$ cat config.mk
export PLATFORM = asap7
export DESIGN_NAME = step_pulse_gen
export DESIGN_NICKNAME = d
export VERILOG_FILES = /design/src/rtl/step_pulse_gen.sv
export SDC_FILE = /design/constraint.sdc
export NUM_CORES = 1
export LEC_CHECK = 0
export BUFFER_PORTS_ARGS = -buffer_cell BUFx4_ASAP7_75t_R
export CAP_MARGIN = 20
export CORE_MARGIN = 1.2
export CORE_UTILIZATION = 35
export CORNER = TC
export DETAILED_ROUTE_END_ITERATION = 7
export PLACE_DENSITY_LB_ADDON = 0.2
export RECOVER_POWER = 100
export SLEW_MARGIN = 20
export SYNTH_ARGS = -nofsm -noshare
export SYNTH_HDL_FRONTEND = slang
export SYNTH_SLANG_ARGS = --single-unit
$ cat constraint.sdc
# times in ps, capacitances in fF
create_clock -name CLOCK_50 -period 320 [get_ports CLOCK_50]
set_input_delay 32 -clock CLOCK_50 [delete_from_list [all_inputs] [get_ports CLOCK_50]]
set_output_delay 32 -clock CLOCK_50 [all_outputs]
set_load 3 [all_outputs]
$ cat src/rtl/step_pulse_gen.sv
// Step clock-enable generator: debounced single-step key or fixed-rate auto-run,
// with a 16-bit count of issued steps.
module step_pulse_gen #(
  parameter int DEBOUNCE_CYCLES = 500000,
  parameter int RUN_DIV         = 12500000
) (
  input  logic        CLOCK_50,
  input  logic        Resetn,
  input  logic        KeyIn,
  input  logic        RunMode,
  output logic        Step,
  output logic        Pressed,
  output logic [15:0] StepCount
);

  localparam int DW = $clog2(DEBOUNCE_CYCLES);
  localparam int RW = $clog2(RUN_DIV);
  localparam logic [DW-1:0] DEB_LAST  = DW'(DEBOUNCE_CYCLES - 1);
  localparam logic [RW-1:0] RATE_LAST = RW'(RUN_DIV - 1);

  typedef enum logic [1:0] {S_IDLE, S_HELD, S_RUN} state_t;

  state_t          r_state;
  state_t          w_state_next;
  logic            w_raw;
  logic            w_rise;
  logic            w_rate_term;
  logic            w_step_set;
  logic            w_rate_run;
  logic            r_pressed;
  logic            r_pressed_d;
  logic [DW-1:0]   r_deb_cnt;
  logic [RW-1:0]   r_rate_cnt;
  logic            r_step;
  logic [15:0]     r_step_count;

  assign w_raw       = ~KeyIn;
  assign w_rise      = r_pressed & ~r_pressed_d;
  assign w_rate_term = (r_rate_cnt == RATE_LAST);

  assign Step      = r_step;
  assign Pressed   = r_pressed;
  assign StepCount = r_step_count;

  // Level flips only after DEBOUNCE_CYCLES consecutive differing samples.
  always_ff @(posedge CLOCK_50 or negedge Resetn) begin
    if (!Resetn) begin
      r_pressed   <= 1'b0;
      r_pressed_d <= 1'b0;
      r_deb_cnt   <= '0;
    end else begin
      r_pressed_d <= r_pressed;
      if (w_raw == r_pressed) begin
        r_deb_cnt <= '0;
      end else if (r_deb_cnt == DEB_LAST) begin
        r_pressed <= w_raw;
        r_deb_cnt <= '0;
      end else begin
        r_deb_cnt <= r_deb_cnt + DW'(1);
      end
    end
  end

  always_ff @(posedge CLOCK_50 or negedge Resetn) begin
    if (!Resetn) begin
      r_state <= S_IDLE;
    end else begin
      r_state <= w_state_next;
    end
  end

  always_comb begin
    w_state_next = r_state;
    case (r_state)
      S_IDLE: begin
        if (RunMode)     w_state_next = S_RUN;
        else if (w_rise) w_state_next = S_HELD;
      end
      S_HELD: begin
        if (RunMode)         w_state_next = S_RUN;
        else if (!r_pressed) w_state_next = S_IDLE;
      end
      S_RUN: begin
        if (!RunMode) w_state_next = r_pressed ? S_HELD : S_IDLE;
      end
      default: w_state_next = S_IDLE;
    endcase
  end

  // Run mode entering in the same cycle as a key edge suppresses the manual step.
  always_comb begin
    w_step_set = 1'b0;
    w_rate_run = 1'b0;
    case (r_state)
      S_IDLE: w_step_set = ~RunMode & w_rise;
      S_RUN: begin
        if (RunMode) begin
          w_rate_run = 1'b1;
          w_step_set = w_rate_term;
        end
      end
      default: begin
        w_step_set = 1'b0;
        w_rate_run = 1'b0;
      end
    endcase
  end

  // Rate counter is held at zero outside RUN so every entry starts a full period.
  always_ff @(posedge CLOCK_50 or negedge Resetn) begin
    if (!Resetn) begin
      r_rate_cnt   <= '0;
      r_step       <= 1'b0;
      r_step_count <= '0;
    end else begin
      if (w_rate_run) begin
        r_rate_cnt <= w_rate_term ? '0 : r_rate_cnt + RW'(1);
      end else begin
        r_rate_cnt <= '0;
      end
      r_step <= w_step_set;
      if (w_step_set) begin
        r_step_count <= r_step_count + 16'd1;
      end
    end
  end

endmodule

## Word level (Yosys, flattened, before mapping)

Index checks and enable logic that the tools add are counted.
W data, S select, Z words.

- Flip-flop bits (word level): 64
- Input bits: 4
- Output and inout port bits: 18
- Word-level logic and storage cells: 42

- $add $sub $neg: 3
- Equal/unequal tests: 8
- Multiplexer cells: 15
- Bitwise operators: 6
- Reduce and logical (&&, ||, !) cells: 3

Operator list:

| kind | number |
|---|---|
| $mux W24 | 2 |
| $mux W19 | 2 |
| $add A24 B1 Y24 const B | 1 |
| $eq A24 B24 Y1 const B | 1 |
| $add A19 B1 Y19 const B | 1 |
| $eq A19 B19 Y1 const B | 1 |
| $add A16 B1 Y16 const B | 1 |
| $mux W2 | 5 |
| $ne A3 B3 Y1 const B | 2 |
| $pmux W2 S3 | 1 |
| $mux W1 | 4 |
| $not A1 Y1 | 4 |
| $reduce_and A3 Y1 | 1 |
| $and A1 B1 Y1 | 2 |
| $eq A2 B1 Y1 const B | 1 |
| $eq A2 B2 Y1 const B | 1 |
| $logic_not A2 Y1 | 1 |
| $ne A2 B2 Y1 const B | 1 |
| $pmux W1 S2 | 1 |
| $reduce_and A2 Y1 | 1 |
| $eq A1 B1 Y1 | 1 |

## Depth between registers and ports, before layout

Gate-level depths: netlist of the first run.

- Depth in word-level cells: 5
- Depth in mapped cells: 7
- Depth with buffers taken out: 7

## Worst setup path after synthesis of the first run

Ideal clock, no wire load.

- Kind: reg-to-reg
- Start point: register r_rate_cnt[0]
- End point: register r_rate_cnt[20]
- Setup time: 18.8 ps
- Arrival time: 320.8 ps
- Data required time: 301.2 ps
- Path slack: -19.6 ps
- Stages on the path, launching flop included: 7
- Path through: DFFASRHQNx1 OR5x1 OR3x2 OR3x1 OR3x1 XOR2x2 AND2x2

- Cells in the longest elaborated chain, start to end: 3

Ends and longest elaborated chain:

| item | line | text |
|---|---|---|
| start: declaration | 33 | `logic [RW-1:0] r_rate_cnt;` |
| start signal: assignment | 117 | `r_rate_cnt <= w_rate_term ? '0 : r_rate_cnt + RW'(1);` |
| $add A24 B1 Y24 or $eq A24 B24 Y1 (tied branches) | 117, 39 |  |
| $mux W24 (*) | 117 |  |
| $mux W24 (*) | 116 | `if (w_rate_run) begin` |

Mark *: on every way between the ends. The rest lies on a longest branch, timed or not.
A chain may end at the register's enable or synchronous reset.

## Worst setup path in the final report of the first run

- Start point: register r_rate_cnt[7]
- End point: register r_rate_cnt[20]

The elaborated chain is that of the path after synthesis.

==> flow_summary.yaml, run 1 <==
power:
  power.leakage_nw: 44.5
  power_density_nw_per_um2: 5630
  ir_worst_vdd_uv: 3590
final_layout:
  nets: 418
  utilization: 0.454
  seqCellArea_sq_um: 24.3
  area_growth_pct: 26.9
  stdcell_area_sq_um: 56.5
  multi_input_area_sq_um: 18.4
  n_antenna_cell: 0
  drive_above_1_share: 0.289
  num-fill-cells: 652
floorplanning:
  fp.dieH_microns: 13.7
  core_sq_um: 124
  rows: 41
  start_util: 0.358
  die_x_microns: 13.7
  dieArea_sq_um: 187
  io_pins: 22
logic_synthesis:
  synthCells: 285
  ys_seq_area_frac: 0.545
  synthTopCellsByCount: "DFFASRHQNx1, AND3x1, INVx1"
  synth_area_leaders: "DFFASRHQNx1, AND3x1, NAND2x1"
  netlist_area_sq_um: 44.5
  synth_ff_type: "DFFASRHQNx1"
  syn_avg_cell_area_sq_um: 0.156
  synthArstFlopShare: 1.00
  synth_most_common_cell: "DFFASRHQNx1"
  ys_warn_count: 1
  synth_seq_cells: 64
  synth_top_area_share: 0.545
  synthDistinctLibCells: 25
  synth_top_area_cell: "DFFASRHQNx1"
setup_path:
  reg2reg_slack_ps: 0.8
  required_ps: 364
  crit_type: "register to register"
  ff2ff_path_depth: 7
  cp_slowest_cell: "DFFASRHQNx1"
  cpMostUsedCell: "OR3x1"
  crit_arrival_ps: 363
  regToRegStartpoint: "r_rate_cnt[7]"
  crit_fanout: 6
  start_kind: "register"
  crit_start: "r_rate_cnt[7]"
  reg2reg_to: "r_rate_cnt[20]"
  worstPathCellList: "BUFx6f, OR4x1, OR3x2, OR3x1, OR3x1, XOR2x2, AND2x2"
  critical_path.max_stage_delay_ps: 67
  end_kind: "register"
clock_tree:
  clk_pin_slew_ps: 20
  cts_buffers: 9
  clockBufferDepth: 2
  clk_latency_ps: 63
  ctsHtreeMaxLevel: 3
  cts_tree: "done"
  cts_root_buffer: "BUFx4"
  cts.sinks: 64
timing:
  clock.fmax_ghz: 3.13
  tns_ps: 0
  rsz0062_at_grt: "true"
  slew_headroom: 0.0715
  slew_viol_final: 0
  finalCritPeriodShare: 0.997
  finalClockSkew_ps: 3.76
  hold_viol: 0
  timing.final.crit_period_ps: 319
  worstMarginPinSlew_ps: 297
  setup_violations: 0
routing:
  drc: 0
  drt_wl_total_microns: 788
  first_pass_iters: 4
  num_vias: 2986
  wire_per_inst_microns: 1.58
  first_iter_violations: 68
  antenna_left: 0
  via_per_inst: 5.97
flow_run:
  drv_cap: 0
grt:
  grt_usage: 0.0552
  grt_pass1_wl_microns: 1300
  grt.overflow.total: 0
  grt_max_degree: 65
  grt_pass1_vias: 2840
min_path:
  min_delay_path_depth: 3
  hold_end: "Pressed"
  holdCritStartpoint: "KeyIn"
  hold_path_class: "input pin to register"
placement:
  placed_area_sq_um: 54.2
  numPortBuffers: 21
  hpwl_microns: 538
  gp_congestion: 0.521
outcome:
  status: "finished, final reports clean"
==> power breakdown <==
part | internal (mW) | switching, mW | total [mW]
Combinational | 0.00607 | 0.0157 | 0.0218
Clock | 0.0832 | 0.0783 | 0.162
Sequential | 0.134 | 0.00108 | 0.135
==> per-layer routing <==
metal  up-vias  track usage  wire [microns]  share of wire
M7           -            0               0              0
M6           0            0               0              0
M5           0       0.0233              25          0.032
M4          25       0.0225              49          0.062
M3          92        0.109             394           0.50
M2        1715        0.118             317           0.40
M1        1154            -               -              -
==> area by class of cell <==
cell class                 count  area share
tie                           64      0.0496
tap                           82      0.0423
clock buffer                  15      0.0276
sequential                    64       0.430
inverter                      32      0.0248
timing repair buffer          60      0.0999
multi-input combinational    183       0.326
==> placed cells by master (no fill, tap or decap), types with 5 or more instances in the layout <==
cell / Yosys / final
XOR2x2: 6 / 6
BUFx4: 0 / 29
OR4x1: 14 / 14
OAI21x1: 12 / 12
BUFx3: 1 / 32
OR3x1: 28 / 28
AND2x2: 10 / 10
BUFx2: 4 / 9
DFFASRHQNx1: 64 / 64
INVx1: 32 / 32
AND3x1: 35 / 35
TIEHIx1: 1 / 64
OR2x2: 12 / 12
NAND2x1: 29 / 29
AND4x1: 5 / 5
XNOR2x2: 12 / 12
==> metrics by stage <==
step	worst slack [ps]	hold WS, ps	std cells	total power, mW
floorplan	-13.8	10.8	348	0.152
global placement	3.14	63.0	476	0.160
detailed placement	-2.62	63.1	476	0.160
CTS	0.730	3.37	496	0.321
global route	-5.00	1.82	500	0.330
finish	0.847	5.56	500	0.318
==> timing repair <==
action / CTS / global route
endpoints found under the setup margin: 3 / 6
setup buffers: 3 / 4
hold endpoints to repair: 2 / 0
pin swaps: 4 / 7
gates cloned: 0 / 0
hold buffers: 2 / 0
resized for setup: 0 / 0
==> worst max-delay path: cells and delay by family, from the launching register on <==
kind	cells	cell delay [ps]
buf+inv	1	24
flops	1	67
xor+xnor	1	37
simple gates	5	173
==> state kept, by name, summed over array words and instances, names as in the netlist <==
register     flops
r_rate_cnt      24
r_deb_cnt       19
StepCount       16
r_state          2
Pressed          1
Step             1
r_pressed_d      1
==> cells by family after synthesis <==
| logic type | synth area share |
|---|---|
| AO/OA/AOI/OAI | 0.0511 |
| AND/OR/NAND/NOR | 0.294 |
| XOR/XNOR | 0.0688 |
| other | 0.000983 |
| buffers and inverters | 0.0400 |
| flip-flops | 0.545 |
==> worst max path at each step <==
stage / to / slack [ps] / cells after the start
detailed placement: StepCount[11] / -3 / 6
CTS: r_rate_cnt[20] / 0.7 / 6
global route: r_rate_cnt[20] / -5 / 7
finish: r_rate_cnt[20] / 0.8 / 7
floorplan: r_rate_cnt[20] / -14 / 6
global placement: StepCount[11] / 3 / 6
No activity file was read; power rests on OpenSTA's default activity.
==> run 2, diff against run 1 <==
CAP_MARGIN = not set   (was 20)
CORE_UTILIZATION = 54   (was 35)
GPL_ROUTABILITY_DRIVEN = 0   (was not set)
==> run 2 against run 1 <==
Net effect: power shrank 5.0%; first-iteration DRC count grew 24%; global-route usage grew 1.7 points; critical path depth is the same; combinational power is essentially flat; flip-flop and latch count is the same; via count grew 1.9%; core utilization grew 24 points; maximum frequency is essentially flat; hold slack gained 4.2 ps; register-to-register slack is essentially flat; critical path type unchanged; largest power group unchanged.
==> flow_summary.yaml, run 2 (synthesized netlist as in run 1, its figures left out) <==
timing:
  clock.fmax_ghz: 3.14
  setup_violations: 0
  slew_headroom: 0.138
  hold_viol: 0
  timing.final.crit_period_ps: 319
  finalClockSkew_ps: 6.78
  tns_ps: 0
  finalCritPeriodShare: 0.997
  worstMarginPinSlew_ps: 276
  slew_viol_final: 0
  rsz0062_at_grt: "true"
final_layout:
  n_antenna_cell: 0
  seqCellArea_sq_um: 24.3
  drive_above_1_share: 0.297
  num-fill-cells: 422
  utilization: 0.695
  final_cell_mix: "DFFASRHQNx1, TIEHIx1, AND3x1"
  area_growth_pct: 25.4
  stdcell_area_sq_um: 55.8
  largest_reg_flops: 24
  largest_register: "r_rate_cnt"
  nets: 420
  multi_input_area_sq_um: 18.4
  finalNonFillerCells: 487
grt:
  grt_pass1_vias: 2798
  grt.overflow.total: 0
  grt_usage: 0.0721
  grt_pass1_wl_microns: 1270
  grt_max_degree: 65
setup_path:
  crit_fanout: 6
  regToRegStartpoint: "r_rate_cnt[6]"
  end_kind: "register"
  crit_start: "r_rate_cnt[6]"
  required_ps: 368
  crit_arrival_ps: 367
  crit_type: "register to register"
  start_kind: "register"
routing:
  routed-wl-m4_microns: 66
  via_per_inst: 6.25
  antenna_left: 0
  wl_m3_microns: 371
  wl_m2_microns: 273
  wire_per_inst_microns: 1.49
  num_vias: 3044
  first_pass_iters: 4
  drc: 0
  first_iter_violations: 84
  drt_wl_total_microns: 728
power:
  power.leakage_nw: 43.7
  p_total_mw: 0.302
  ir_worst_vdd_uv: 1630
  power_density_nw_per_um2: 5420
floorplanning:
  rows: 33
  start_util: 0.554
  core_sq_um: 80.4
  fp.dieH_microns: 11.5
  dieArea_sq_um: 132
  io_pins: 22
  die_x_microns: 11.5
placement:
  hpwl_microns: 534
  numPortBuffers: 21
  placedCellCount: 462
  placed_area_sq_um: 53.7
clock_tree:
  clk_pin_slew_ps: 32
  clk_latency_ps: 64
  cts_root_buffer: "BUFx2"
  clockBufferDepth: 2
  ctsHtreeMaxLevel: 3
  cts.sinks: 64
  cts_buffers: 9
  cts_tree: "done"
flow_run:
  drv_cap: 0
outcome:
  status: "finished, final reports clean"
min_path:
  holdCritStartpoint: "RunMode"
  hold_path_class: "input pin to register"
## run 2: worst max-delay path, stage by stage, from the launching register on
cell and delay, ps:
DFFASRHQNx1 66, BUFx3 26, OR4x1 38, OR3x2 44
OR3x1 36, OR3x1 38, XOR2x2 37, AND2x2 19
## run 2: worst paths after layout
check	cells after the start	slack [ps]	to
max	7	1	r_rate_cnt[20]
min	3	10	r_state[1]
max reg2reg	7	1	r_rate_cnt[20]
min reg2reg	2	68	r_rate_cnt[4]
max in group asynchronous	2	226	StepCount[11]
min in group asynchronous	2	34	r_rate_cnt[20]
## run 2: repair_timing
item,4_1_cts,5_1_grt
endpoints found under the setup margin,0,11
hold buffers,3,0
hold endpoints to repair,47,0
setup buffers,0,6
resized for setup,0,1
## run 2: where the power goes
group          switching [mW]  total (mW)  internal [mW]
Clock                  0.0867       0.147         0.0600
Sequential           0.000854       0.134          0.133
Combinational          0.0158      0.0220        0.00620
Total                   0.103       0.302          0.199
## run 2: metrics by stage
step | setup WS, ps | hold slack (ps)
finish | 1.08 | 9.77
global route | -7.80 | 6.24
CTS | 0.671 | 8.11
detailed placement | 7.15 | 64.7
global placement | 9.81 | 64.3
floorplan | -13.8 | 10.8
## run 2: area by class of cell
| type | count | share of cell area |
|---|---|---|
| clock buffers | 12 | 0.0199 |
| well taps | 66 | 0.0345 |
| flip-flops and latches | 64 | 0.435 |
| repair buffers | 62 | 0.0998 |
| inverters | 32 | 0.0251 |
| clock inverters | 4 | 0.00575 |
| multi-input cells | 183 | 0.330 |
| tie cells | 64 | 0.0502 |
## run 2: per-layer routing
metal  share of wire  vias to the layer above  track usage
M7                 0                        -            0
M6                 0                        0            0
M5             0.022                        0       0.0241
M4             0.091                       24       0.0233
M3              0.51                      156        0.140
M2              0.38                     1705        0.167
M1                 -                     1159            -
